`src/rtl/yapp_router_pkg.sv`:
```
// Shared types and constants for the N-channel YAPP router: input FSM states,
// HBUS register map and register reset values.
package yapp_router_pkg;

    typedef enum logic [1:0] {
        StIdle,
        StPayload,
        StParity,
        StDrop
    } yapp_state_e;

    localparam logic [7:0] REG_MAXPKT = 8'h00;
    localparam logic [7:0] REG_EN     = 8'h01;
    localparam logic [7:0] REG_DROP   = 8'h02;

    localparam int unsigned MAXPKT_RST = 63;

endpackage

```
`src/rtl/yapp_router_nch_if.sv`:
```
// YAPP input stream, channel outputs and HBUS grouped into one bundle.
// The router takes the slave side; the environment drives the master side.
interface yapp_router_nch_if #(
    parameter int unsigned DATA_WIDTH = 8,
    parameter int unsigned NUM_CH     = 3
);
    logic [DATA_WIDTH-1:0]        in_data;
    logic                         in_data_vld;
    logic                         in_suspend;
    logic [NUM_CH*DATA_WIDTH-1:0] ch_data;
    logic [NUM_CH-1:0]            ch_data_vld;
    logic [NUM_CH-1:0]            ch_suspend;
    logic [7:0]                   haddr;
    logic [7:0]                   hdata_w;
    logic [7:0]                   hdata_r;
    logic                         hen;
    logic                         hwr_rd;
    logic                         error;

    modport slave (
        input  in_data, in_data_vld, ch_suspend, haddr, hdata_w, hen, hwr_rd,
        output in_suspend, ch_data, ch_data_vld, hdata_r, error
    );

    modport master (
        output in_data, in_data_vld, ch_suspend, haddr, hdata_w, hen, hwr_rd,
        input  in_suspend, ch_data, ch_data_vld, hdata_r, error
    );
endinterface

```
`src/rtl/yapp_sync_fifo.sv`:
```
// Show-ahead synchronous FIFO with full/empty/almost-full (one free slot) flags.
// Pushes while full and pops while empty are ignored; o_data reads 0 when empty.
module yapp_sync_fifo #(
    parameter int unsigned WIDTH = 8,
    parameter int unsigned DEPTH = 16
) (
    input  logic             clk,
    input  logic             rst_n,
    input  logic             i_push,
    input  logic [WIDTH-1:0] i_data,
    input  logic             i_pop,
    output logic [WIDTH-1:0] o_data,
    output logic             o_full,
    output logic             o_empty,
    output logic             o_almost_full
);
    localparam int unsigned AW = $clog2(DEPTH);
    localparam logic [AW:0] FULL_CNT  = (AW+1)'(DEPTH);
    localparam logic [AW:0] AFULL_CNT = (AW+1)'(DEPTH - 1);

    logic [WIDTH-1:0] r_mem [DEPTH];
    logic [AW:0]      r_wr_ptr;
    logic [AW:0]      r_rd_ptr;
    logic [AW:0]      w_count;
    logic             w_do_push;
    logic             w_do_pop;

    assign w_count       = r_wr_ptr - r_rd_ptr;
    assign o_full        = (w_count == FULL_CNT);
    assign o_empty       = (w_count == '0);
    assign o_almost_full = (w_count >= AFULL_CNT);
    assign w_do_push     = i_push && !o_full;
    assign w_do_pop      = i_pop && !o_empty;
    assign o_data        = o_empty ? '0 : r_mem[r_rd_ptr[AW-1:0]];

    always_ff @(posedge clk or negedge rst_n) begin
        if (!rst_n) begin
            r_wr_ptr <= '0;
            r_rd_ptr <= '0;
        end else begin
            if (w_do_push) r_wr_ptr <= r_wr_ptr + 1'b1;
            if (w_do_pop)  r_rd_ptr <= r_rd_ptr + 1'b1;
        end
    end

    always_ff @(posedge clk) begin
        if (w_do_push) r_mem[r_wr_ptr[AW-1:0]] <= i_data;
    end

endmodule

```
`src/rtl/yapp_router_nch.sv`:
```
// YAPP packet router: one byte-serial input, NUM_CH FIFO-backed output channels, HBUS config.
// Define YAPP_ROUTER_PARITY_CHK_EN to build the parity checker that drives error.
module yapp_router_nch
    import yapp_router_pkg::*;
#(
    parameter int unsigned DATA_WIDTH = 8,
    parameter int unsigned NUM_CH     = 3,
    parameter int unsigned ADDR_BITS  = 2,
    parameter int unsigned FIFO_DEPTH = 16
) (
    input logic              clk,
    input logic              rst_n,
    yapp_router_nch_if.slave bus
);
    localparam int unsigned LEN_W = DATA_WIDTH - ADDR_BITS;

    yapp_state_e          r_state, w_state_nxt;
    logic [LEN_W-1:0]     r_len_cnt, w_len_cnt_nxt;
    logic [ADDR_BITS-1:0] r_addr, w_addr_nxt;
    logic [LEN_W-1:0]     r_max_pkt;
    logic                 r_router_en;
    logic [7:0]           r_drop_cnt;
    logic [7:0]           r_hdata_r;

    logic [ADDR_BITS-1:0]  w_hdr_addr;
    logic [LEN_W-1:0]      w_hdr_len;
    logic                  w_accept, w_route, w_drop_evt, w_in_suspend;
    logic                  w_push_en, w_full_cur, w_hwr, w_hrd;
    logic [ADDR_BITS-1:0]  w_push_addr;
    logic [NUM_CH-1:0]     w_push, w_pop, w_full, w_empty, w_afull;
    logic [DATA_WIDTH-1:0] w_fifo_data [NUM_CH];
    logic [NUM_CH*DATA_WIDTH-1:0] w_ch_data;

    assign w_hdr_addr = bus.in_data[ADDR_BITS-1:0];
    assign w_hdr_len  = bus.in_data[DATA_WIDTH-1:ADDR_BITS];
    assign w_accept   = bus.in_data_vld && !w_in_suspend;
    assign w_route    = (32'(w_hdr_addr) < NUM_CH) && (w_hdr_len != '0) &&
                        (w_hdr_len <= r_max_pkt) && r_router_en;
    assign w_hwr      = bus.hen && bus.hwr_rd;
    assign w_hrd      = bus.hen && !bus.hwr_rd;

    always_comb begin
        w_state_nxt   = r_state;
        w_len_cnt_nxt = r_len_cnt;
        w_addr_nxt    = r_addr;
        w_push_en     = 1'b0;
        w_push_addr   = r_addr;
        w_drop_evt    = 1'b0;
        unique case (r_state)
            StIdle: begin
                if (w_accept) begin
                    w_len_cnt_nxt = w_hdr_len;
                    if (w_route) begin
                        w_addr_nxt  = w_hdr_addr;
                        w_push_en   = 1'b1;
                        w_push_addr = w_hdr_addr;
                        w_state_nxt = StPayload;
                    end else begin
                        w_drop_evt  = 1'b1;
                        w_state_nxt = StDrop;
                    end
                end
            end
            StPayload: begin
                if (w_accept) begin
                    w_push_en     = 1'b1;
                    w_len_cnt_nxt = r_len_cnt - 1'b1;
                    if (r_len_cnt == LEN_W'(1)) w_state_nxt = StParity;
                end
            end
            StParity: begin
                if (w_accept) begin
                    w_push_en   = 1'b1;
                    w_state_nxt = StIdle;
                end
            end
            StDrop: begin
                // Length was loaded from the header, so this eats length+1 bytes.
                if (w_accept) begin
                    w_len_cnt_nxt = r_len_cnt - 1'b1;
                    if (r_len_cnt == '0) w_state_nxt = StIdle;
                end
            end
            default: w_state_nxt = StIdle;
        endcase
    end

    always_comb begin
        w_push     = '0;
        w_full_cur = 1'b0;
        for (int i = 0; i < NUM_CH; i++) begin
            w_push[i] = w_push_en && (32'(w_push_addr) == i);
            if (32'(r_addr) == i) w_full_cur = w_full[i];
        end
    end

    // Header guard keeps two slots free everywhere so a routed header never stalls.
    always_comb begin
        w_in_suspend = 1'b0;
        if (!rst_n) begin
            w_in_suspend = 1'b1;
        end else begin
            unique case (r_state)
                StPayload, StParity: w_in_suspend = w_full_cur;
                StIdle:              w_in_suspend = |w_afull;
                default:             w_in_suspend = 1'b0;
            endcase
        end
    end

    always_ff @(posedge clk or negedge rst_n) begin
        if (!rst_n) begin
            r_state   <= StIdle;
            r_len_cnt <= '0;
            r_addr    <= '0;
        end else begin
            r_state   <= w_state_nxt;
            r_len_cnt <= w_len_cnt_nxt;
            r_addr    <= w_addr_nxt;
        end
    end

    always_ff @(posedge clk or negedge rst_n) begin
        if (!rst_n) begin
            r_max_pkt   <= LEN_W'(MAXPKT_RST);
            r_router_en <= 1'b1;
            r_drop_cnt  <= '0;
            r_hdata_r   <= '0;
        end else begin
            if (w_hwr && bus.haddr == REG_MAXPKT) r_max_pkt <= bus.hdata_w[LEN_W-1:0];
            if (w_hwr && bus.haddr == REG_EN)     r_router_en <= bus.hdata_w[0];
            if (w_hwr && bus.haddr == REG_DROP) begin
                r_drop_cnt <= '0;
            end else if (w_drop_evt && r_drop_cnt != 8'hFF) begin
                r_drop_cnt <= r_drop_cnt + 1'b1;
            end
            if (w_hrd) begin
                case (bus.haddr)
                    REG_MAXPKT: r_hdata_r <= 8'(r_max_pkt);
                    REG_EN:     r_hdata_r <= {7'd0, r_router_en};
                    REG_DROP:   r_hdata_r <= r_drop_cnt;
                    default:    r_hdata_r <= '0;
                endcase
            end
        end
    end

    for (genvar g = 0; g < NUM_CH; g++) begin : g_fifo
        yapp_sync_fifo #(
            .WIDTH (DATA_WIDTH),
            .DEPTH (FIFO_DEPTH)
        ) u_fifo (
            .clk           (clk),
            .rst_n         (rst_n),
            .i_push        (w_push[g]),
            .i_data        (bus.in_data),
            .i_pop         (w_pop[g]),
            .o_data        (w_fifo_data[g]),
            .o_full        (w_full[g]),
            .o_empty       (w_empty[g]),
            .o_almost_full (w_afull[g])
        );
    end

    assign w_pop = ~w_empty & ~bus.ch_suspend;

    always_comb begin
        w_ch_data = '0;
        for (int i = 0; i < NUM_CH; i++) w_ch_data[i*DATA_WIDTH +: DATA_WIDTH] = w_fifo_data[i];
    end

    assign bus.ch_data     = w_ch_data;
    assign bus.ch_data_vld = ~w_empty;
    assign bus.in_suspend  = w_in_suspend;
    assign bus.hdata_r     = r_hdata_r;

`ifdef YAPP_ROUTER_PARITY_CHK_EN
    logic [DATA_WIDTH-1:0] r_parity;
    logic                  r_error;

    always_ff @(posedge clk or negedge rst_n) begin
        if (!rst_n) begin
            r_parity <= '0;
            r_error  <= 1'b0;
        end else begin
            r_error <= 1'b0;
            if (w_accept) begin
                if (r_state == StIdle && w_route) r_parity <= bus.in_data;
                if (r_state == StPayload)         r_parity <= r_parity ^ bus.in_data;
                if (r_state == StParity)          r_error  <= (bus.in_data != r_parity);
            end
        end
    end

    assign bus.error = r_error;
`else
    assign bus.error = 1'b0;
`endif

endmodule
```
`src/flat_wrapper.sv`:
```
// flat-port wrapper written by rule: the top's interface ports become plain ports
module yapp_router_nch_flat import yapp_router_pkg::*;
#(
    parameter int unsigned DATA_WIDTH = 8,
    parameter int unsigned NUM_CH     = 3,
    parameter int unsigned ADDR_BITS  = 2,
    parameter int unsigned FIFO_DEPTH = 16
)
  (clk, rst_n, bus_in_data, bus_in_data_vld, bus_ch_suspend, bus_haddr, bus_hdata_w, bus_hen, bus_hwr_rd, bus_in_suspend, bus_ch_data, bus_ch_data_vld, bus_hdata_r, bus_error);
  yapp_router_nch_if #(.DATA_WIDTH(DATA_WIDTH), .NUM_CH(NUM_CH)) bus_i ();
  input logic clk;
  input logic rst_n;
  input wire logic [$bits(bus_i.in_data)-1:0] bus_in_data;
  input wire logic [$bits(bus_i.in_data_vld)-1:0] bus_in_data_vld;
  input wire logic [$bits(bus_i.ch_suspend)-1:0] bus_ch_suspend;
  input wire logic [$bits(bus_i.haddr)-1:0] bus_haddr;
  input wire logic [$bits(bus_i.hdata_w)-1:0] bus_hdata_w;
  input wire logic [$bits(bus_i.hen)-1:0] bus_hen;
  input wire logic [$bits(bus_i.hwr_rd)-1:0] bus_hwr_rd;
  output wire logic [$bits(bus_i.in_suspend)-1:0] bus_in_suspend;
  output wire logic [$bits(bus_i.ch_data)-1:0] bus_ch_data;
  output wire logic [$bits(bus_i.ch_data_vld)-1:0] bus_ch_data_vld;
  output wire logic [$bits(bus_i.hdata_r)-1:0] bus_hdata_r;
  output wire logic [$bits(bus_i.error)-1:0] bus_error;
  assign bus_i.in_data = bus_in_data;
  assign bus_i.in_data_vld = bus_in_data_vld;
  assign bus_i.ch_suspend = bus_ch_suspend;
  assign bus_i.haddr = bus_haddr;
  assign bus_i.hdata_w = bus_hdata_w;
  assign bus_i.hen = bus_hen;
  assign bus_i.hwr_rd = bus_hwr_rd;
  assign bus_in_suspend = bus_i.in_suspend;
  assign bus_ch_data = bus_i.ch_data;
  assign bus_ch_data_vld = bus_i.ch_data_vld;
  assign bus_hdata_r = bus_i.hdata_r;
  assign bus_error = bus_i.error;
  yapp_router_nch #(.DATA_WIDTH(DATA_WIDTH), .NUM_CH(NUM_CH), .ADDR_BITS(ADDR_BITS), .FIFO_DEPTH(FIFO_DEPTH)) u_core (.clk(clk), .rst_n(rst_n), .bus(bus_i));
endmodule
```
`config.mk`:
```
export PLATFORM = asap7
export DESIGN_NAME = yapp_router_nch_flat
export DESIGN_NICKNAME = d
export VERILOG_FILES = /design/src/rtl/yapp_router_pkg.sv /design/src/rtl/yapp_router_nch_if.sv /design/src/rtl/yapp_sync_fifo.sv /design/src/rtl/yapp_router_nch.sv /design/src/flat_wrapper.sv
export SDC_FILE = /design/constraint.sdc
export NUM_CORES = 1
export LEC_CHECK = 0
export BUFFER_PORTS_ARGS = -buffer_cell BUFx2_ASAP7_75t_R
export CAP_MARGIN = 20
export CELL_PAD_IN_SITES_DETAIL_PLACEMENT = 1
export CELL_PAD_IN_SITES_GLOBAL_PLACEMENT = 1
export CORE_MARGIN = 1.5
export CORE_UTILIZATION = 45
export CORNER = TC
export CTS_BUF_LIST = BUFx4_ASAP7_75t_R
export CTS_CLUSTER_SIZE = 40
export DETAILED_ROUTE_END_ITERATION = 8
export PLACE_DENSITY_LB_ADDON = 0.1
export SLEW_MARGIN = 30
export SYNTH_ARGS = -nofsm -noshare
export SYNTH_HDL_FRONTEND = slang
export SYNTH_HIERARCHICAL = 1
export SYNTH_MINIMUM_KEEP_SIZE = 0
export SYNTH_SLANG_ARGS = --single-unit
```
`constraint.sdc`:
```
# times in ps, capacitances in fF
create_clock -name clk -period 850 [get_ports clk]
set_input_delay 127.5 -clock clk [delete_from_list [all_inputs] [get_ports clk]]
set_output_delay 127.5 -clock clk [all_outputs]
set_load 2 [all_outputs]
```
`asap7_excerpts/config.mk`:
```
# Excerpt of asap7/config.mk
# The design's config.mk overrides what is set with ?=.
export DONT_USE_CELLS          = *x1p*_ASAP7* *xp*_ASAP7*
export DONT_USE_CELLS          += SDF* ICG*
export IO_PLACER_H             ?= M4
export IO_PLACER_V             ?= M5
export PLACE_DENSITY ?= 0.60
export MIN_ROUTING_LAYER       ?= M2
export MIN_CLK_ROUTING_LAYER   ?= M4
export MAX_ROUTING_LAYER       ?= M7
```
`asap7_excerpts/tech.lef`:
```
# Excerpt of asap7/lef/asap7_tech_1x_201209.lef
LAYER M2
  TYPE ROUTING ;
  DIRECTION HORIZONTAL ;
  WIDTH 0.018 ;
  PITCH 0.045 0.036 ;
END M2
LAYER M3
  TYPE ROUTING ;
  DIRECTION VERTICAL ;
  PITCH 0.036 ;
  WIDTH 0.018 ;
END M3
LAYER M4
  TYPE ROUTING ;
  DIRECTION HORIZONTAL ;
  PITCH 0.048 ;
  WIDTH 0.024 ;
END M4
LAYER M5
  TYPE ROUTING ;
  DIRECTION VERTICAL ;
  PITCH 0.048 ;
  WIDTH 0.024 ;
END M5
LAYER M6
  TYPE ROUTING ;
  DIRECTION HORIZONTAL ;
  PITCH 0.064 ;
  WIDTH 0.032 ;
END M6
LAYER M7
  TYPE ROUTING ;
  DIRECTION VERTICAL ;
  PITCH 0.064 ;
  WIDTH 0.032 ;
  TYPE ROUTING ;
  DIRECTION VERTICAL ;
END M7
# Excerpt of asap7/lef/asap7sc7p5t_28_R_1x_220121a.lef
SITE asap7sc7p5t
  CLASS CORE ;
  SIZE 0.054 BY 0.270 ;
END asap7sc7p5t
```
`asap7_excerpts/setRC.tcl`:
```
# Excerpt of asap7/setRC.tcl
# kohm/um and fF/um, for estimates until the routed wires are extracted.
set_layer_rc -layer M2 -resistance 4.62311E-02 -capacitance 1.84542E-01
set_layer_rc -layer M3 -resistance 3.63251E-02 -capacitance 1.53955E-01
set_layer_rc -layer M4 -resistance 2.03083E-02 -capacitance 1.89434E-01
set_layer_rc -layer M5 -resistance 1.93005E-02 -capacitance 1.71593E-01
set_layer_rc -layer M6 -resistance 1.18619E-02 -capacitance 1.76146E-01
set_layer_rc -layer M7 -resistance 1.25311E-02 -capacitance 1.47030E-01
set_wire_rc -signal -resistance 3.23151E-02 -capacitance 1.73323E-01
set_wire_rc -clock -resistance 5.13971E-02 -capacitance 1.44549E-01
```
`asap7_excerpts/cells.lib`:
```
/* Excerpt of the cell library that the flow read, with its values unchanged. It holds, for a
   selection of cell families, the type with the most instances after synthesis of the first run. It
   also covers part of the worst setup path after synthesis of the first run. Delay tables are given
   for some arcs of that path, cut to the rows and columns near its slews and loads. Further tables
   are examples, with their first few index points only. Units and nominal conditions, the same in
   each file, are given once. Other cells, attributes and tables are omitted. */
/* asap7/lib/NLDM/asap7sc7p5t_AO_RVT_TT_nldm_211120.lib.gz */
library (asap7sc7p5t_AO_RVT_TT_nldm_211120) {
  delay_model : table_lookup;
  capacitive_load_unit (1,ff);
  leakage_power_unit : "1pW";
  time_unit : "1ps";
  voltage_unit : "1V";
  nom_temperature : 25;
  nom_voltage : 0.7;
  operating_conditions (PVT_0P7V_25C) {
    process : 1;
    temperature : 25;
    voltage : 0.7;
  }
  lu_table_template (delay_template_7x7_x1) {
    variable_1 : input_net_transition;
    variable_2 : total_output_net_capacitance;
  }
  cell (AO21x1_ASAP7_75t_R) {
    area : 0.08748;
    pin (Y) {
      direction : output;
      function : "(A1 * A2) + (B)";
      timing () {
        related_pin : "A1";
        timing_sense : positive_unate;
        timing_type : combinational;
        cell_fall (delay_template_7x7_x1) {
          index_1 ("10, 20");
          index_2 ("0.72, 1.44");
          values ( \
            "21.1685, 24.2102", \
            "24.4273, 27.4572" \
          );
        }
      }
    }
    pin (A1) {
      direction : input;
      capacitance : 0.556025;
    }
    pin (A2) {
      direction : input;
      capacitance : 0.57002;
    }
    pin (B) {
      direction : input;
      capacitance : 0.570737;
    }
  }
}
/* asap7/lib/NLDM/asap7sc7p5t_INVBUF_RVT_TT_nldm_220122.lib.gz */
library (asap7sc7p5t_INVBUF_RVT_TT_nldm_211120) {
  lu_table_template (delay_template_7x7_x1) {
    variable_1 : input_net_transition;
    variable_2 : total_output_net_capacitance;
  }
  cell (BUFx3_ASAP7_75t_R) {
    area : 0.08748;
    pin (Y) {
      direction : output;
      function : "A";
      timing () {
        related_pin : "A";
        timing_sense : positive_unate;
        timing_type : combinational;
        cell_fall (delay_template_7x7_x1) {
          index_1 ("10, 20, 40");
          index_2 ("2.88, 5.76");
          values ( \
            "20.5664, 24.3236", \
            "24.2364, 27.9728", \
            "30.5576, 34.4179" \
          );
        }
      }
    }
    pin (A) {
      direction : input;
      capacitance : 0.62959;
    }
  }
  cell (INVx5_ASAP7_75t_R) {
    area : 0.10206;
    pin (Y) {
      direction : output;
      function : "!A";
      timing () {
        related_pin : "A";
        timing_sense : negative_unate;
        timing_type : combinational;
        cell_fall (delay_template_7x7_x1) {
          index_1 ("10, 20, 40");
          index_2 ("2.88, 5.76, 11.52");
          values ( \
            "6.9175, 9.04748, 12.8291", \
            "8.99907, 11.9048, 16.3926", \
            "11.7272, 15.7942, 21.9666" \
          );
        }
      }
    }
    pin (A) {
      direction : input;
      capacitance : 2.90749;
    }
  }
}
/* asap7/lib/NLDM/asap7sc7p5t_OA_RVT_TT_nldm_211120.lib.gz */
library (asap7sc7p5t_OA_RVT_TT_nldm_211120) {
  lu_table_template (delay_template_7x7_x1) {
    variable_1 : input_net_transition;
    variable_2 : total_output_net_capacitance;
  }
  cell (OA211x2_ASAP7_75t_R) {
    area : 0.11664;
    pin (Y) {
      direction : output;
      function : "(A1 * B * C) + (A2 * B * C)";
      timing () {
        related_pin : "A2";
        timing_sense : positive_unate;
        timing_type : combinational;
        cell_fall (delay_template_7x7_x1) {
          index_1 ("20, 40");
          index_2 ("1.44, 2.88");
          values ( \
            "35.7935, 39.7477", \
            "42.454, 46.3592" \
          );
        }
      }
    }
    pin (A1) {
      direction : input;
      capacitance : 0.488092;
    }
    pin (A2) {
      direction : input;
      capacitance : 0.516908;
    }
    pin (B) {
      direction : input;
      capacitance : 0.393812;
    }
    pin (C) {
      direction : input;
      capacitance : 0.404454;
    }
  }
  cell (OA21x2_ASAP7_75t_R) {
    area : 0.10206;
    leakage_power () {
      value : 177.822;
    }
    pin (Y) {
      direction : output;
      function : "(A1 * B) + (A2 * B)";
    }
    pin (A1) {
      direction : input;
      capacitance : 0.554684;
    }
    pin (A2) {
      direction : input;
      capacitance : 0.584891;
    }
    pin (B) {
      direction : input;
      capacitance : 0.572654;
    }
  }
}
/* asap7/lib/NLDM/asap7sc7p5t_SEQ_RVT_TT_nldm_220123.lib */
library (asap7sc7p5t_SEQ_RVT_TT_nldm_220123) {
  power_lut_template (passive_power_template_7x1) {
    variable_1 : input_transition_time;
  }
  cell (DFFHQNx1_ASAP7_75t_R) {
    area : 0.2916;
    leakage_power () {
      value : 229.737;
    }
    pin (QN) {
      direction : output;
      function : "IQN";
    }
    pin (CLK) {
      direction : input;
      capacitance : 0.474736;
      internal_power () {
        when : "(!D * !QN)";
        fall_power (passive_power_template_7x1) {
          index_1 ("5, 10");
          values ( \
            "0.573837, 0.570405" \
          );
        }
      }
    }
    pin (D) {
      direction : input;
      capacitance : 0.558822;
    }
    ff (IQN,IQNN) {
      clocked_on : "CLK";
      next_state : "!D";
    }
  }
}
/* asap7/lib/NLDM/asap7sc7p5t_SIMPLE_RVT_TT_nldm_211120.lib.gz */
library (asap7sc7p5t_SIMPLE_RVT_TT_nldm_211120) {
  lu_table_template (delay_template_7x7_x1) {
    variable_1 : input_net_transition;
    variable_2 : total_output_net_capacitance;
  }
  cell (NAND2x1_ASAP7_75t_R) {
    area : 0.08748;
    leakage_power () {
      value : 91.2355;
    }
    pin (Y) {
      direction : output;
      function : "(!A) + (!B)";
      timing () {
        related_pin : "A";
        timing_sense : negative_unate;
        timing_type : combinational;
        cell_rise (delay_template_7x7_x1) {
          index_1 ("10, 20, 40");
          index_2 ("0.72, 1.44");
          values ( \
            "12.0925, 15.154", \
            "15.7507, 18.7545", \
            "21.3315, 25.3203" \
          );
        }
      }
    }
    pin (A) {
      direction : input;
      capacitance : 0.990183;
    }
    pin (B) {
      direction : input;
      capacitance : 0.990331;
    }
  }
  cell (NOR2x1_ASAP7_75t_R) {
    area : 0.08748;
    pin (Y) {
      direction : output;
      function : "(!A * !B)";
      timing () {
        related_pin : "B";
        timing_sense : negative_unate;
        timing_type : combinational;
        cell_fall (delay_template_7x7_x1) {
          index_1 ("10, 20, 40");
          index_2 ("1.44, 2.88");
          values ( \
            "11.5417, 16.4448", \
            "14.8341, 19.867", \
            "19.5744, 26.2043" \
          );
        }
      }
    }
    pin (A) {
      direction : input;
      capacitance : 1.00136;
    }
    pin (B) {
      direction : input;
      capacitance : 1.01718;
    }
  }
}
```
Word level (Yosys, flattened, before mapping)

Memory sizes are Yosys's and may differ from the RTL's.
Index checks and enable logic that the tools add are counted.

Flip-flop bits (word level): 63
Memory bits (writable): 384
Bits of input ports: 32
Output and inout bits: 37
Word-level logic and storage cells: 137
Memories kept: 3

Memories:

| memory                        | words | bits a word | rd ports | clocked after memory_dff | write ports | line                 | RTL |
|---|---|---|---|---|---|---|---|
| u_core.g_fifo[0].u_fifo.r_mem | 16    | 8           | 1        | 0                        | 1           | yapp_sync_fifo.sv:21 | `logic [WIDTH-1:0] r_mem [DEPTH];` |
| u_core.g_fifo[1].u_fifo.r_mem | 16    | 8           | 1        | 0                        | 1           | yapp_sync_fifo.sv:21 |  |
| u_core.g_fifo[2].u_fifo.r_mem | 16    | 8           | 1        | 0                        | 1           | yapp_sync_fifo.sv:21 |  |

$add $sub $neg: 11
Magnitude comparators: 5
Equal/unequal tests: 21
Mux-type cells: 38
Bitwise operators: 3
Reduce and logical (&&, ||, !) cells: 43

Operator list:

| kind                | number |
|---|---|
| $mux 8              | 5 |
| $add 5x1->5 const B | 6 |
| $pmux 8 s3          | 1 |
| $mux 2              | 10 |
| $logic_and 1x1->1   | 19 |
| $mux 1              | 16 |
| $eq 5x5->1 const B  | 3 |
| $ge 5x4->1 const B  | 3 |
| $logic_not 5->1     | 3 |
| $sub 5x5->5         | 3 |
| $ne 2x1->1 const B  | 7 |
| $mux 6              | 2 |
| $pmux 6 s2          | 1 |
| $add 8x1->8 const B | 1 |
| $eq 2x2->1 const B  | 4 |
| $eq 8x1->1 const B  | 1 |
| $eq 8x2->1 const B  | 1 |
| $logic_not 1->1     | 8 |
| $logic_not 8->1     | 1 |
| $ne 8x8->1 const B  | 1 |
| $pmux 2 s4          | 1 |
| $eq 2x1->1 const B  | 3 |
| $eq 6x1->1 const B  | 1 |
| $le 6x6->1          | 1 |
| other kinds (13)    | 19 |

Depth between registers and ports, before layout

Gate-level depths: netlist of the first run.

Depth in word-level cells: 16
Depth in mapped cells: 21
Depth with buffers taken out: 17

Modules after synthesis

The synthesis of the first run kept the hierarchy.

By module, submodules not included:

| module          | times used | cells each | area each (sq um) | seq. area each (sq um) |
|---|---|---|---|---|
| yapp_sync_fifo  | 3          | 811        | 104.262           | 41.116 |
| yapp_router_nch | 1          | 231        | 31.464            | 12.510 |

Least setup slack after synthesis of the first run

OpenSTA, ideal clock, no wires.

Kind: reg2reg
From: reg u_core.g_fifo[2].u_fifo.r_rd_ptr[0]
To: mem u_core.g_fifo[0].u_fifo.r_mem[6][0]
Setup time: 18.2 ps
Arrival time: 604.8 ps
Data required time: 831.8 ps
Path slack: 227.0 ps
Cell stages (with the launch flop): 20
Buffers on the path: 5
Clock period less this slack: 623.0 ps
Cells stage by stage: DFFASRHQNx1 > BUFx6f > INVx5 > AO21x1 > AO222x2 > NAND3x2 > BUFx3 > AO22x1 > NOR3x1 > OA211x2 > BUFx3 > NAND2x1 > NOR2x1 > AO33x2 > BUFx2 > AND3x1 > NAND2x1 > AO31x2 > BUFx2 > OA21x2

Word-level cells in the longest chain between the ends: 14
Elaborated cells on any way between the ends: 19
Classes of those cells: add/sub: 1; order compare: 1; eq/ne: 1; mux: 10; reduce/logical: 6

Ends and longest elaborated chain:

| item                             | line                   | RTL |
|---|---|---|
| from (decl)                      | yapp_sync_fifo.sv:23   | `logic [AW:0] r_rd_ptr;` |
| from (signal assigned)           | yapp_sync_fifo.sv:42   | `if (w_do_pop) r_rd_ptr <= r_rd_ptr + 1'b1;` |
| $sub 5x5->5 (*)                  | yapp_sync_fifo.sv:28   | `assign w_count = r_wr_ptr - r_rd_ptr;` |
| $ge 5x4->1 (*)                   | yapp_sync_fifo.sv:31   | `assign o_almost_full = (w_count >= AFULL_CNT);` |
| named net u_core.w_afull[2]      | yapp_router_nch.sv:30  | `logic [NUM_CH-1:0] w_push, w_pop, w_full, w_empty, w_afull;` |
| $reduce_or 3->1 (*)              | yapp_router_nch.sv:105 | `StIdle: w_in_suspend = \|w_afull;` |
| $pmux 1 s2 (*)                   | yapp_router_nch.sv:103 | `unique case (r_state)` |
| $mux 1 (*)                       | yapp_router_nch.sv:100 | `if (!rst_n) begin` |
| $logic_not 1->1 (*)              | yapp_router_nch.sv:36  | `assign w_accept = bus.in_data_vld && !w_in_suspend;` |
| $logic_and 1x1->1 (*)            | yapp_router_nch.sv:36  |  |
| $mux 2                           | yapp_router_nch.sv:51  | `if (w_accept) begin` |
| $mux 2                           | yapp_router_nch.sv:49  | `unique case (r_state)` |
| $logic_not 2->1                  | yapp_router_nch.sv:92  | `w_push[i] = w_push_en && (32'(w_push_addr) == i);` |
| $logic_and 1x1->1 (*)            | yapp_router_nch.sv:92  |  |
| named net u_core.w_push[0]       | yapp_router_nch.sv:30  |  |
| $logic_and 1x1->1 (*)            | yapp_sync_fifo.sv:32   | `assign w_do_push = i_push && !o_full;` |
| $mux 1 (*)                       | yapp_sync_fifo.sv:47   | `if (w_do_push) r_mem[r_wr_ptr[AW-1:0]] <= i_data;` |
| $mux 1 (not written as such) (*) | yapp_sync_fifo.sv:47   |  |
| to (decl)                        | yapp_sync_fifo.sv:21   |  |

Mark *: on every way through the listed nets, which the timed path passes. The rest lies on a longest branch.

Worst setup path after layout of the first run

From: reg u_core.g_fifo[1].u_fifo.r_rd_ptr[3]
To: out bus_in_suspend

Word-level cells in the longest chain between the ends: 6
Elaborated cells on any way between the ends: 8
Classes of those cells: add/sub: 1; order compare: 1; eq/ne: 1; mux: 4; reduce/logical: 1

Ends and longest elaborated chain:

| item                       | line                   | RTL |
|---|---|---|
| from (decl)                | yapp_sync_fifo.sv:23   |  |
| from (signal assigned)     | yapp_sync_fifo.sv:42   |  |
| $sub 5x5->5                | yapp_sync_fifo.sv:28   |  |
| $eq 5x5->1                 | yapp_sync_fifo.sv:29   | `assign o_full = (w_count == FULL_CNT);` |
| named net u_core.w_full[1] | yapp_router_nch.sv:30  |  |
| $mux 1 (2 in series)       | yapp_router_nch.sv:93  | `if (32'(r_addr) == i) w_full_cur = w_full[i];` |
| $pmux 1 s2                 | yapp_router_nch.sv:103 |  |
| $mux 1                     | yapp_router_nch.sv:100 |  |
| to (decl)                  | flat_wrapper.sv:20     | `output wire logic [$bits(bus_i.in_suspend)-1:0] bus_in_suspend;` |

The timed path passes the listed nets, and every way through them passes these cells.

Cells and area after synthesis of the first run, for the excerpt's cell types

Cells by type:

| cell type        | number | area of all instances (sq um) |
|---|---|---|
| NAND2x1          | 550    | 48.114 |
| DFFHQNx1         | 384    | 111.974 |
| OA21x2           | 356    | 36.333 |
| OA211x2          | 225    | 26.244 |
| AO21x1           | 109    | 9.535 |
| NOR2x1           | 45     | 3.937 |
| BUFx3            | 16     | 1.400 |
| INVx5            | 3      | 0.306 |
| other types (40) | 976    | 106.405 |
| total            | 2,664  | 344.248 |

Cell delays on the worst setup path before layout of the first run

OpenSTA, ideal clock, no wires.

Kind: reg2reg
Launch clock arrival: 0.0 ps

Arc by arc:

| cell type   | arc       | transitions  | input transition (ps) | fanout | load (fF) | cell delay (ps) | arrival at the output (ps) |
|---|---|---|---|---|---|---|---|
| DFFASRHQNx1 | CLK -> QN | rise -> rise | 0.0                   | 1      | 1.20      | 53.0            | 53.0 |
| BUFx6f      | A -> Y    | rise -> rise | 23.9                  | 7      | 6.98      | 24.0            | 77.1 |
| INVx5       | A -> Y    | rise -> fall | 14.8                  | 10     | 5.23      | 10.0            | 87.0 |
| AO21x1      | A1 -> Y   | fall -> fall | 10.9                  | 2      | 0.92      | 22.3            | 109.3 |
| AO222x2     | A2 -> Y   | fall -> fall | 12.2                  | 2      | 3.19      | 50.6            | 159.9 |
| NAND3x2     | A -> Y    | fall -> rise | 22.2                  | 8      | 7.51      | 28.9            | 188.8 |
| BUFx3       | A -> Y    | rise -> rise | 47.0                  | 10     | 10.61     | 40.2            | 229.0 |
| AO22x1      | A2 -> Y   | rise -> rise | 35.5                  | 1      | 1.18      | 32.9            | 261.9 |
| NOR3x1      | C -> Y    | rise -> fall | 16.9                  | 2      | 1.47      | 18.5            | 280.4 |
| OA211x2     | A2 -> Y   | fall -> fall | 21.2                  | 1      | 0.63      | 34.0            | 314.4 |
| BUFx3       | A -> Y    | fall -> fall | 12.8                  | 6      | 4.98      | 24.3            | 338.7 |
| NAND2x1     | B -> Y    | fall -> rise | 15.8                  | 3      | 2.10      | 18.0            | 356.7 |
| NOR2x1      | B -> Y    | rise -> fall | 26.3                  | 5      | 2.53      | 20.5            | 377.2 |
| AO33x2      | A3 -> Y   | fall -> fall | 23.8                  | 3      | 1.69      | 47.8            | 425.0 |
| BUFx2       | A -> Y    | fall -> fall | 16.4                  | 10     | 5.54      | 30.3            | 455.4 |
| AND3x1      | C -> Y    | fall -> fall | 23.0                  | 3      | 2.93      | 29.1            | 484.5 |
| NAND2x1     | A -> Y    | fall -> rise | 22.6                  | 1      | 0.91      | 17.3            | 501.8 |
| AO31x2      | B -> Y    | rise -> rise | 17.9                  | 7      | 6.47      | 39.4            | 541.3 |
| BUFx2       | A -> Y    | rise -> rise | 34.1                  | 10     | 6.65      | 37.3            | 578.5 |
| OA21x2      | A2 -> Y   | rise -> rise | 33.1                  | 1      | 0.56      | 26.3            | 604.8 |

Arrival time: 604.8 ps
Data required time: 831.8 ps
Path slack: 227.0 ps

==> results of run 1 <==
path summary, 6_finish.rpt:
kind / startpoint / end / depth (start not counted)
worst max-delay path: u_core/g_fifo[1].u_fifo/r_rd_ptr[3] / bus_in_suspend / 10
worst min register to register: u_core/bus.hdata_r[6] / u_core/bus.hdata_r[6] / 1
max in group asynchronous: rst_n / u_core/r_max_pkt[2] / 3
worst min-delay path: bus_hdata_w[2] / u_core/r_max_pkt[2] / 2
worst max register to register: u_core/g_fifo[1].u_fifo/r_rd_ptr[3] / u_core/g_fifo[1].u_fifo/r_mem[9][7] / 15
min in group asynchronous: rst_n / u_core/r_len_cnt[3] / 2
sequential cells by signal, summed over array words and instances, names as in the netlist:
signal                         flops
u_core/g_fifo.u_fifo/r_rd_ptr     15
u_core/g_fifo.u_fifo/r_wr_ptr     15
u_core/bus.hdata_r                 8
u_core/r_state                     2
u_core/r_len_cnt                   6
u_core/g_fifo.u_fifo/r_mem       384
u_core/r_drop_cnt                  8
u_core/r_router_en                 1
u_core/r_max_pkt                   6
u_core/r_addr                      2
synth_stat cells (6+ instances only):
cell type                  n  area (um^2)
AOI21x1_ASAP7_75t_R       13        1.516
AND4x1_ASAP7_75t_R        22        2.245
AND3x1_ASAP7_75t_R       121        10.59
NAND2x1_ASAP7_75t_R      550        48.11
AO31x2_ASAP7_75t_R        39        9.098
BUFx6f_ASAP7_75t_R        34        4.957
BUFx2_ASAP7_75t_R        141        10.28
OR2x2_ASAP7_75t_R          8       0.6998
NOR2x1_ASAP7_75t_R        45        3.937
BUFx3_ASAP7_75t_R         16        1.400
AO22x1_ASAP7_75t_R        10        1.312
DFFASRHQNx1_ASAP7_75t_R   63        23.88
DFFHQNx1_ASAP7_75t_R     384        112.0
MAJx2_ASAP7_75t_R          6       0.7873
OA211x2_ASAP7_75t_R      225        26.24
INVx1_ASAP7_75t_R        269        11.77
XNOR2x2_ASAP7_75t_R       39        6.255
AO21x1_ASAP7_75t_R       109        9.535
OA21x2_ASAP7_75t_R       356        36.33
OAI21x1_ASAP7_75t_R       10        1.166
AND2x2_ASAP7_75t_R        21        1.837
OR3x1_ASAP7_75t_R        108        9.448
cell families after synthesis:
family	after synthesis	share of synthesized area, %
AOI/OAI and AO/OA	782	25.62
xor gates and xnor gates	45	2.101
adders and majority gates	6	0.2287
buffers and inverters	470	8.695
DFF	447	39.46
other	5	0.06353
and+or+nand+nor	909	23.82
cell usage in the layout (no fill, tap or decap), types with 6 or more instances in the layout:
| master | instances |
|---|---|
| TIEHIx1_ASAP7_75t_R | 63 |
| OR2x2_ASAP7_75t_R | 8 |
| DFFASRHQNx1_ASAP7_75t_R | 63 |
| NOR2x1_ASAP7_75t_R | 45 |
| AOI21x1_ASAP7_75t_R | 13 |
| OAI21x1_ASAP7_75t_R | 10 |
| DFFHQNx1_ASAP7_75t_R | 384 |
| INVx1_ASAP7_75t_R | 269 |
| BUFx3_ASAP7_75t_R | 31 |
| AO21x1_ASAP7_75t_R | 109 |
| OA21x2_ASAP7_75t_R | 356 |
| AO31x2_ASAP7_75t_R | 39 |
| BUFx4_ASAP7_75t_R | 124 |
| INVx2_ASAP7_75t_R | 25 |
| AND4x1_ASAP7_75t_R | 22 |
| BUFx2_ASAP7_75t_R | 65 |
| AO22x1_ASAP7_75t_R | 10 |
| OR3x1_ASAP7_75t_R | 108 |
| AND3x1_ASAP7_75t_R | 121 |
| MAJx2_ASAP7_75t_R | 6 |
| AND2x2_ASAP7_75t_R | 21 |
| NAND2x1_ASAP7_75t_R | 550 |
| OA211x2_ASAP7_75t_R | 225 |
| XNOR2x2_ASAP7_75t_R | 39 |
report_power, final:
part	leakage, uW	switching [uW]	internal, uW
Sequential	0.0940	167	935
Combinational	0.210	720	695
Clock	0.0162	240	265
layout make-up:
| cell class | instances | area, um^2 |
|---|---|---|
| Fill cell | 4939 | 393.0 |
| Multi-Input combinational cell | 1742 | 178.2 |
| Sequential cell | 447 | 135.9 |
| Clock buffer | 124 | 12.66 |
| Inverter | 275 | 12.25 |
| Timing Repair Buffer | 103 | 8.821 |
| Tap cell | 253 | 7.377 |
| Tie cell | 64 | 2.799 |
| Clock inverter | 25 | 1.502 |
routing by layer:
metal,wire length [um],global-route usage [%]
M7,0,0
M6,0,0
M5,166,1.924
M4,497,2.134
M3,3759,19.97
M2,3296,23.33
critical path, cell delays in order, from the launching register on:
cell and delay (ps):
DFFASRHQNx1_ASAP7_75t_R 100, INVx1_ASAP7_75t_R 71, AO21x1_ASAP7_75t_R 37, AO222x2_ASAP7_75t_R 50, AO21x1_ASAP7_75t_R 61, NAND3x1_ASAP7_75t_R 80, INVx1_ASAP7_75t_R 34, AO21x1_ASAP7_75t_R 34
AO22x1_ASAP7_75t_R 42, AO21x1_ASAP7_75t_R 31, BUFx2_ASAP7_75t_R 23
per-stage QoR:
stage               power, uW  cell area (um^2)  hold slack, ps
finish                   3022             359.5           44.80
floorplan                2394             346.8           54.76
detailed placement       2541             344.7           57.29
global route             3137             359.5           31.27
global placement         2525             344.7           56.60
CTS                      3037             358.9           34.65
==> impl_metrics.xml, run 1 <==
<?xml version="1.0" encoding="UTF-8"?>
<metrics>
  <group name="run_status">
    <metric name="result_of_the_run" unit="">finished, final reports clean</metric>
  </group>
  <group name="place">
    <metric name="hpwlAfterDp" unit="mm">4.829</metric>
    <metric name="gp_routability_congestion" unit="">0.5701</metric>
    <metric name="place_inst" unit="">2882</metric>
    <metric name="pre_cts_setup_slack" unit="ps">66.27</metric>
    <metric name="io_buf_count" unit="">65</metric>
  </group>
  <group name="route">
    <metric name="detail_route.wl_per_cell" unit="um">2.545</metric>
    <metric name="route.vias.total" unit="">23290</metric>
    <metric name="detailed_routing_iteration_count_for_the_pre_antenna_repair_pass" unit="">4</metric>
    <metric name="drcViolationCount" unit="">0</metric>
    <metric name="detail_route.iter0.violations" unit="">444</metric>
    <metric name="ant_nets" unit="">0</metric>
    <metric name="wirelength" unit="mm">7.719</metric>
    <metric name="post_drt_via_cell_ratio" unit="">7.679</metric>
  </group>
  <group name="floorplan">
    <metric name="initial_core_util" unit="%">45.75</metric>
    <metric name="core_area" unit="um^2">752.5</metric>
    <metric name="dieHeight" unit="um">30.66</metric>
    <metric name="io_pins" unit="">69</metric>
    <metric name="fp.dieArea" unit="um^2">939.9</metric>
    <metric name="core.rowCount" unit="">101</metric>
    <metric name="chip_width" unit="um">30.66</metric>
  </group>
  <group name="setup_path">
    <metric name="setup.worst_path.class" unit="">reg -&gt; out</metric>
    <metric name="worst-r2r-setup-slack" unit="ps">51</metric>
    <metric name="critical_path_peak_fanout" unit="">13</metric>
    <metric name="setup.worst_path.end_class" unit="">output pin</metric>
    <metric name="required" unit="ps">723</metric>
    <metric name="startpoint_type" unit="">flip-flop</metric>
    <metric name="worst-endpoint-arrival" unit="ps">675</metric>
  </group>
  <group name="global_route">
    <metric name="grt_first_pass_wirelength" unit="mm">11.83</metric>
    <metric name="grtUsageTotal" unit="%">9.733</metric>
    <metric name="largest_net_degree_at_the_start_of_global_routing" unit="">114</metric>
    <metric name="grt.overflow.total" unit="">0</metric>
    <metric name="first_global_vias" unit="">22050</metric>
  </group>
  <group name="worst_hold_path">
    <metric name="min-delay-path-class" unit="">in -&gt; reg</metric>
  </group>
  <group name="cells_and_area">
    <metric name="final_core_utilization" unit="%">47.77</metric>
    <metric name="area_overhead_vs_synth" unit="%">4.430</metric>
    <metric name="final_cell_count_no_fill" unit="">3033</metric>
    <metric name="nNetsFinal" unit="">2747</metric>
    <metric name="drive_gt1_share" unit="%">35.29</metric>
    <metric name="insertedDiodeCount" unit="">0</metric>
  </group>
  <group name="logic_synthesis">
    <metric name="synth_sequential_area_ratio" unit="%">39.46</metric>
    <metric name="ys_ff_latch" unit="">447</metric>
    <metric name="synth_top_flop_cell" unit="">DFFHQNx1_ASAP7_75t_R</metric>
    <metric name="asyncSetResetFlopFracSynth" unit="%">14.09</metric>
    <metric name="syn_area_per_cell" unit="um^2">0.1292</metric>
    <metric name="netlist_area" unit="um^2">344.2</metric>
    <metric name="postSynthCellCount" unit="">2664</metric>
    <metric name="synth_cell_types" unit="">48</metric>
    <metric name="yosys_warnings" unit="">36</metric>
  </group>
  <group name="clock_network">
    <metric name="tritoncts" unit="">built</metric>
    <metric name="postCtsSetupRepairBufs" unit="">0</metric>
    <metric name="clk_pin_slew" unit="ps">19</metric>
    <metric name="cts-buffers-inserted" unit="">82</metric>
    <metric name="clk_root_buffer_cell" unit="">BUFx4_ASAP7_75t_R</metric>
    <metric name="clk_latency" unit="ps">106</metric>
    <metric name="htree_levels" unit="">3</metric>
    <metric name="tritoncts_num_sinks" unit="">447</metric>
    <metric name="cts.hold.buffers_added" unit="">0</metric>
    <metric name="cts-root-to-sink-buffers" unit="">3</metric>
    <metric name="postCtsResizedCells" unit="">0</metric>
  </group>
  <group name="sta">
    <metric name="fin_crit" unit="ps">802.4</metric>
    <metric name="fin_skew" unit="ps">8.244</metric>
    <metric name="min_period_over_period" unit="%">94.41</metric>
    <metric name="final-setup-viol-count" unit="">0</metric>
    <metric name="tightest_slew" unit="ps">218.7</metric>
    <metric name="max_slew_margin" unit="%">31.65</metric>
    <metric name="timing_max_transition_violations_final" unit="">0</metric>
    <metric name="grt_setup_unrepaired" unit="">no</metric>
    <metric name="tns" unit="ps">0</metric>
    <metric name="fmax" unit="GHz">1.246</metric>
    <metric name="worst_slack" unit="ps">47.55</metric>
    <metric name="finalHoldViolCount" unit="">0</metric>
  </group>
  <group name="pwr">
    <metric name="power.density" unit="nW/um^2">8406</metric>
    <metric name="p_leak" unit="uW">0.3204</metric>
    <metric name="max-vdd-ir-drop" unit="V">0.002434</metric>
  </group>
  <group name="run">
    <metric name="max-cap-violations" unit="">0</metric>
  </group>
</metrics>
(Power assumes the default switching activity.)
==> run 2, diff against run 1 <==
Settings changed: CORE_ASPECT_RATIO from default to 1.1.
==> run 2 against run 1 <==
Wire length rose by 0.51%; clock-buffer cell count is 4 lower; first-iteration DRC count up 24%; via count up 0.29%; die area about the same; highest routed layer unchanged; global-route usage shrank 0.10 points; total power up 0.17%; critical path type unchanged; sequential power about the same; worst setup slack gained 15 ps; sequential cell count did not move.
==> impl_metrics.xml, run 2 (synthesis results as in run 1) <==
<?xml version="1.0" encoding="UTF-8"?>
<metrics>
  <group name="setup_path">
    <metric name="cp_common_cell" unit="">AO21x1_ASAP7_75t_R</metric>
    <metric name="path_cells" unit="">BUFx3 &gt; NOR2x1 &gt; AO222x2 &gt; AO21x1 &gt; NAND3x1 &gt; INVx1 &gt; AO21x1 &gt; AO22x1 &gt; AO21x1 &gt; BUFx2</metric>
    <metric name="worst-r2r-setup-slack" unit="ps">69</metric>
    <metric name="setup.worst_path.end_class" unit="">output pin</metric>
    <metric name="setup.worst_path.class" unit="">reg -&gt; out</metric>
    <metric name="slowest_stage" unit="">NAND3x1_ASAP7_75t_R</metric>
    <metric name="required" unit="ps">723</metric>
    <metric name="startpoint_type" unit="">flip-flop</metric>
    <metric name="critical_path_peak_fanout" unit="">53</metric>
    <metric name="startpoint" unit="">u_core/g_fifo[1].u_fifo/r_rd_ptr[1]</metric>
    <metric name="worst_r2r_startpoint" unit="">u_core/g_fifo[1].u_fifo/r_rd_ptr[1]</metric>
    <metric name="timing.critical_path.buf_inv" unit="">3</metric>
    <metric name="worst-endpoint-arrival" unit="ps">660</metric>
    <metric name="crit_path_max_incr_delay" unit="ps">76</metric>
    <metric name="cp_delay_by_family_top" unit="">compound AO/OA/AOI/OAI gates</metric>
  </group>
  <group name="global_route">
    <metric name="grt-busiest-layer" unit="">M2</metric>
    <metric name="grt_first_pass_wirelength" unit="mm">11.80</metric>
    <metric name="largest_net_degree_at_the_start_of_global_routing" unit="">65</metric>
    <metric name="grt.overflow.total" unit="">0</metric>
    <metric name="grt_use_m3" unit="%">19.53</metric>
    <metric name="first_global_vias" unit="">21820</metric>
    <metric name="grtUsageTotal" unit="%">9.628</metric>
    <metric name="m4_usage" unit="%">1.943</metric>
    <metric name="globalRoutem2Util" unit="%">23.38</metric>
  </group>
  <group name="clock_network">
    <metric name="clk_root_buffer_cell" unit="">BUFx4_ASAP7_75t_R</metric>
    <metric name="tritoncts_num_sinks" unit="">447</metric>
    <metric name="cts-root-to-sink-buffers" unit="">3</metric>
    <metric name="clk_latency" unit="ps">107</metric>
    <metric name="cts.hold.buffers_added" unit="">0</metric>
    <metric name="clk_pin_slew" unit="ps">20</metric>
    <metric name="tritoncts" unit="">built</metric>
    <metric name="postCtsResizedCells" unit="">0</metric>
    <metric name="postCtsSetupRepairBufs" unit="">0</metric>
    <metric name="cts-buffers-inserted" unit="">82</metric>
    <metric name="htree_levels" unit="">3</metric>
  </group>
  <group name="floorplan">
    <metric name="initial_core_util" unit="%">45.64</metric>
    <metric name="core.rowCount" unit="">106</metric>
    <metric name="io_pins" unit="">69</metric>
    <metric name="chip_width" unit="um">29.37</metric>
    <metric name="dieHeight" unit="um">32.01</metric>
    <metric name="fp.dieArea" unit="um^2">940.1</metric>
    <metric name="core_area" unit="um^2">754.2</metric>
  </group>
  <group name="sta">
    <metric name="timing_max_transition_violations_final" unit="">0</metric>
    <metric name="finalHoldViolCount" unit="">0</metric>
    <metric name="fin_crit" unit="ps">787.5</metric>
    <metric name="tightest_slew" unit="ps">196.1</metric>
    <metric name="final-setup-viol-count" unit="">0</metric>
    <metric name="fin_skew" unit="ps">8.339</metric>
    <metric name="tns" unit="ps">0</metric>
    <metric name="min_period_over_period" unit="%">92.64</metric>
    <metric name="fmax" unit="GHz">1.270</metric>
    <metric name="grt_setup_unrepaired" unit="">no</metric>
    <metric name="max_slew_margin" unit="%">38.71</metric>
  </group>
  <group name="cells_and_area">
    <metric name="largest_reg_flops" unit="">384</metric>
    <metric name="insertedDiodeCount" unit="">0</metric>
    <metric name="layout.filler_cells" unit="">4943</metric>
    <metric name="area_overhead_vs_synth" unit="%">4.659</metric>
    <metric name="commonest_non_fill_non_tap_cell_in_the_layout" unit="">NAND2x1_ASAP7_75t_R</metric>
    <metric name="nNetsFinal" unit="">2752</metric>
    <metric name="drive_gt1_share" unit="%">35.22</metric>
    <metric name="layout.cells.most_common_list" unit="">NAND2x1_ASAP7_75t_R, DFFHQNx1_ASAP7_75t_R, OA21x2_ASAP7_75t_R</metric>
    <metric name="final_core_utilization" unit="%">47.77</metric>
  </group>
  <group name="place">
    <metric name="gp_routability_congestion" unit="">0.5617</metric>
    <metric name="io_buf_count" unit="">65</metric>
    <metric name="hpwlAfterDp" unit="mm">5.019</metric>
  </group>
  <group name="route">
    <metric name="detail_route.wl_per_cell" unit="um">2.549</metric>
    <metric name="route.vias.total" unit="">23360</metric>
    <metric name="wirelength" unit="mm">7.758</metric>
    <metric name="ant_nets" unit="">0</metric>
    <metric name="detailed_routing_iteration_count_for_the_pre_antenna_repair_pass" unit="">4</metric>
    <metric name="drcViolationCount" unit="">0</metric>
    <metric name="detail_route.iter0.violations" unit="">552</metric>
    <metric name="post_drt_via_cell_ratio" unit="">7.676</metric>
  </group>
  <group name="pwr">
    <metric name="power.density" unit="nW/um^2">8402</metric>
    <metric name="max-vdd-ir-drop" unit="V">0.002938</metric>
    <metric name="p_leak" unit="uW">0.3213</metric>
  </group>
  <group name="worst_hold_path">
    <metric name="min-delay-path-class" unit="">in -&gt; async</metric>
  </group>
  <group name="run">
    <metric name="max-cap-violations" unit="">0</metric>
  </group>
  <group name="run_status">
    <metric name="result_of_the_run" unit="">finished, final reports clean</metric>
  </group>
</metrics>
run 2: changes by cell type in the layout (fill, tap and decap cells not counted), sizes merged:
cell  delta
BUF      +1
INV      -4
run 2: power breakdown:
part           leakage, uW  internal (uW)  switching [uW]
clock network       0.0156            256             238
registers           0.0940            935             161
logic                0.212            706             730
run 2: through the flow:
| step | power, uW | instances | instance area [um^2] | hold WS [ps] | setup slack [ps] |
|---|---|---|---|---|---|
| 2_1_floorplan | 2394 | 2723 | 346.8 | 54.76 | 227.0 |
| 3_3_place_gp | 2522 | 2896 | 344.9 | 56.66 | 87.28 |
| 3_5_place_dp | 2548 | 2899 | 345.7 | 57.24 | 84.61 |
| 4_1_cts | 3032 | 3040 | 359.3 | 30.47 | 60.66 |
| 5_1_grt | 3135 | 3043 | 360.3 | 26.91 | 32.55 |
| 6_report | 3027 | 3043 | 360.3 | 38.46 | 62.52 |
run 2: final timing paths:
path,end,depth (start not counted)
max in group asynchronous,u_core/r_max_pkt[5],4
worst max register to register,u_core/g_fifo[2].u_fifo/r_mem[9][2],15
min in group clk,u_core/r_max_pkt[1],2
worst min-delay path,u_core/r_len_cnt[1],2
worst min register to register,u_core/bus.hdata_r[6],1
worst max-delay path,bus_in_suspend,10
run 2: metal layers:
metal,routed length (um),vias to the layer above,part of all wire (%)
M7,0,-,0
M6,0,0,0
M5,155,0,2.0
M4,449,141,5.8
M3,3762,824,48
M2,3390,13360,44
M1,-,9034,-
run 2: cell type report:
cell class              instances  area [um^2]  area share, %
well taps                     266        7.757          2.153
clock inverters                21        1.356         0.3764
repair buffers                108        9.783          2.715
clock buffers                 120        12.25          3.399
tie cells                      64        2.799         0.7770
inverters                     275        12.25          3.399
flip-flops and latches        447        135.9          37.71
multi-input cells            1742        178.2          49.47
run 2: worst register-to-register path, stage delays in order (launching register included):
cell and delay [ps]:
DFFASRHQNx1_ASAP7_75t_R 63, BUFx3_ASAP7_75t_R 75, NOR2x1_ASAP7_75t_R 55, AO222x2_ASAP7_75t_R 61
AO21x1_ASAP7_75t_R 59, NAND3x1_ASAP7_75t_R 79, INVx1_ASAP7_75t_R 34, AO21x1_ASAP7_75t_R 33
AOI22x1_ASAP7_75t_R 19, AND3x1_ASAP7_75t_R 35, AO32x1_ASAP7_75t_R 66, INVx1_ASAP7_75t_R 38
OR5x1_ASAP7_75t_R 53, AO31x2_ASAP7_75t_R 45, NAND2x1_ASAP7_75t_R 29, OA21x2_ASAP7_75t_R 24
==> run 3, diff against run 2 <==
==> constraint.sdc (replaced) <==
# times in ps, capacitances in fF
create_clock -name clk -period 850 [get_ports clk]
set_input_delay 170 -clock clk [delete_from_list [all_inputs] [get_ports clk]]
set_output_delay 170 -clock clk [all_outputs]
set_load 2 [all_outputs]
==> run 3 against run 2 <==
Worst hold slack improved by 18 ps; global-route usage is essentially flat; via count is 0.56% higher; clock skew grew 0.89 ps; sequential power is essentially flat; wire length up 0.19%; sequential cell count unchanged; non-clock buffer count down 1; utilization barely moved; maximum frequency is 2.7% lower; clock-buffer cell count grew 7; total power up 0.13%; largest cell class unchanged; highest routed layer unchanged.
==> impl_metrics.xml, run 3 (synthesis results as in run 1) <==
<?xml version="1.0" encoding="UTF-8"?>
<metrics>
  <group name="run_status">
    <metric name="result_of_the_run" unit="">finished, final reports clean</metric>
  </group>
  <group name="setup_path">
    <metric name="setup.worst_path.end_class" unit="">output pin</metric>
    <metric name="required" unit="ps">680</metric>
    <metric name="worst_r2r_path_depth" unit="">15</metric>
    <metric name="startpoint_type" unit="">flip-flop</metric>
    <metric name="timing.rr.end" unit="">u_core/g_fifo[1].u_fifo/r_mem[9][5]</metric>
    <metric name="setup.worst_path.class" unit="">reg -&gt; out</metric>
    <metric name="critical_path_peak_fanout" unit="">53</metric>
    <metric name="worst_r2r_startpoint" unit="">u_core/g_fifo[2].u_fifo/r_rd_ptr[3]</metric>
    <metric name="crit_path_end" unit="">bus_in_suspend</metric>
    <metric name="worst-r2r-setup-slack" unit="ps">86</metric>
    <metric name="worst-endpoint-arrival" unit="ps">640</metric>
    <metric name="startpoint" unit="">u_core/g_fifo[1].u_fifo/r_rd_ptr[1]</metric>
  </group>
  <group name="cells_and_area">
    <metric name="nNetsFinal" unit="">2751</metric>
    <metric name="largest_reg_flops" unit="">384</metric>
    <metric name="layout.cells.most_common_list" unit="">NAND2x1_ASAP7_75t_R, DFFHQNx1_ASAP7_75t_R, OA21x2_ASAP7_75t_R</metric>
    <metric name="drive_gt1_share" unit="%">35.31</metric>
    <metric name="commonest_non_fill_non_tap_cell_in_the_layout" unit="">NAND2x1_ASAP7_75t_R</metric>
    <metric name="layout.filler_cells" unit="">4939</metric>
    <metric name="postLayoutCellArea" unit="um^2">360.5</metric>
    <metric name="insertedDiodeCount" unit="">0</metric>
    <metric name="area_overhead_vs_synth" unit="%">4.722</metric>
    <metric name="final_cell_count_no_fill" unit="">3044</metric>
  </group>
  <group name="place">
    <metric name="hpwlAfterDp" unit="mm">5.047</metric>
    <metric name="place_inst" unit="">2901</metric>
    <metric name="placement.cell_area" unit="um^2">346.3</metric>
    <metric name="io_buf_count" unit="">65</metric>
    <metric name="pre_cts_setup_slack" unit="ps">78.30</metric>
    <metric name="gp_routability_congestion" unit="">0.5642</metric>
  </group>
  <group name="clock_network">
    <metric name="cts.hold.buffers_added" unit="">0</metric>
    <metric name="cts-buffers-inserted" unit="">82</metric>
    <metric name="tritoncts_num_sinks" unit="">447</metric>
    <metric name="htree_levels" unit="">3</metric>
    <metric name="cts-root-to-sink-buffers" unit="">3</metric>
    <metric name="clk_root_buffer_cell" unit="">BUFx4_ASAP7_75t_R</metric>
    <metric name="tritoncts" unit="">built</metric>
    <metric name="postCtsResizedCells" unit="">0</metric>
    <metric name="clk_pin_slew" unit="ps">17</metric>
    <metric name="postCtsSetupRepairBufs" unit="">0</metric>
    <metric name="clk_latency" unit="ps">107</metric>
  </group>
  <group name="sta">
    <metric name="worst_slack" unit="ps">40.41</metric>
    <metric name="hold_ws" unit="ps">56.59</metric>
    <metric name="grt_setup_unrepaired" unit="">no</metric>
    <metric name="tightest_slew" unit="ps">223.1</metric>
    <metric name="fin_crit" unit="ps">809.6</metric>
    <metric name="min_period_over_period" unit="%">95.25</metric>
    <metric name="fmax" unit="GHz">1.235</metric>
    <metric name="max_slew_margin" unit="%">30.29</metric>
    <metric name="fin_skew" unit="ps">9.230</metric>
    <metric name="finalHoldViolCount" unit="">0</metric>
    <metric name="timing_max_transition_violations_final" unit="">0</metric>
    <metric name="tns" unit="ps">0</metric>
    <metric name="final-setup-viol-count" unit="">0</metric>
  </group>
  <group name="floorplan">
    <metric name="fp.dieArea" unit="um^2">940.1</metric>
    <metric name="chip_width" unit="um">29.37</metric>
    <metric name="core_area" unit="um^2">754.2</metric>
    <metric name="initial_core_util" unit="%">45.64</metric>
    <metric name="io_pins" unit="">69</metric>
    <metric name="dieHeight" unit="um">32.01</metric>
    <metric name="core.rowCount" unit="">106</metric>
  </group>
  <group name="pwr">
    <metric name="max-vdd-ir-drop" unit="V">0.002472</metric>
    <metric name="p_leak" unit="uW">0.3213</metric>
    <metric name="power.density" unit="nW/um^2">8408</metric>
  </group>
  <group name="global_route">
    <metric name="grt.overflow.total" unit="">0</metric>
    <metric name="grtUsageTotal" unit="%">9.658</metric>
    <metric name="first_global_vias" unit="">22150</metric>
    <metric name="largest_net_degree_at_the_start_of_global_routing" unit="">64</metric>
    <metric name="grt_first_pass_wirelength" unit="mm">11.85</metric>
  </group>
  <group name="route">
    <metric name="detail_route.iter0.violations" unit="">427</metric>
    <metric name="detailed_routing_iteration_count_for_the_pre_antenna_repair_pass" unit="">4</metric>
    <metric name="detail_route.wl_per_cell" unit="um">2.554</metric>
    <metric name="route.vias.total" unit="">23490</metric>
    <metric name="wirelength" unit="mm">7.773</metric>
    <metric name="post_drt_via_cell_ratio" unit="">7.716</metric>
    <metric name="ant_nets" unit="">0</metric>
    <metric name="drcViolationCount" unit="">0</metric>
  </group>
  <group name="run">
    <metric name="max-cap-violations" unit="">0</metric>
  </group>
  <group name="worst_hold_path">
    <metric name="worst_hold_startpoint" unit="">u_core/bus.hdata_r[7]</metric>
    <metric name="min-delay-path-class" unit="">reg -&gt; reg</metric>
  </group>
</metrics>
==> run 3: metrics by stage <==
step	total power (uW)	utilization, %
final	3031	47.80
after global routing	3143	47.80
after CTS	3040	47.77
after detailed placement	2547	45.92
after floorplan	2394	-
after global placement	2521	45.74
==> run 3: power by group <==
group          switching, uW  total [uW]  internal (uW)  leakage (uW)
sequential               165        1100            935        0.0940
combinational            729        1430            701         0.211
clock                    233         502            268        0.0161
==> run 3: critical path, stage by stage (launching register included) <==
cell and delay, ps:
DFFASRHQNx1_ASAP7_75t_R 63, BUFx3_ASAP7_75t_R 76, NOR2x1_ASAP7_75t_R 50, AO222x2_ASAP7_75t_R 60
AO21x1_ASAP7_75t_R 63, NAND3x2_ASAP7_75t_R 60, INVx1_ASAP7_75t_R 27, AO21x1_ASAP7_75t_R 31
AO22x1_ASAP7_75t_R 41, AO21x1_ASAP7_75t_R 31, BUFx2_ASAP7_75t_R 23
==> run 3: metal layers <==
metal,wire [um],part of all wire (%),vias up,GRT usage (%)
M7,0,0,-,0
M1,-,-,9032,-
M5,147,1.9,0,1.858
M3,3819,49,879,19.80
M6,0,0,0,0
M4,516,6.6,141,1.935
M2,3290,42,13440,23.23
==> run 3: area by class of cell <==
type | count | area, um^2 | area share, %
clock buffer | 127 | 12.96 | 3.595
clock inverter | 16 | 0.9769 | 0.2710
inverter | 275 | 12.25 | 3.397
multi-input combinational | 1742 | 178.5 | 49.51
sequential | 447 | 135.9 | 37.68
tap | 266 | 7.757 | 2.152
tie | 64 | 2.799 | 0.7765
timing repair buffer | 107 | 9.404 | 2.609
==> run 3: how the worst min path moves through the flow <==
stage,end,slack [ps],cells past startpoint
6_report,u_core/bus.hdata_r[7],57,1
5_1_grt,u_core/bus.hdata_r[6],59,1
4_1_cts,u_core/bus.hdata_r[7],57,1
3_5_place_dp,u_core/bus.hdata_r[7],58,1
3_3_place_gp,u_core/bus.hdata_r[7],57,1
2_1_floorplan,u_core/bus.hdata_r[7],55,1
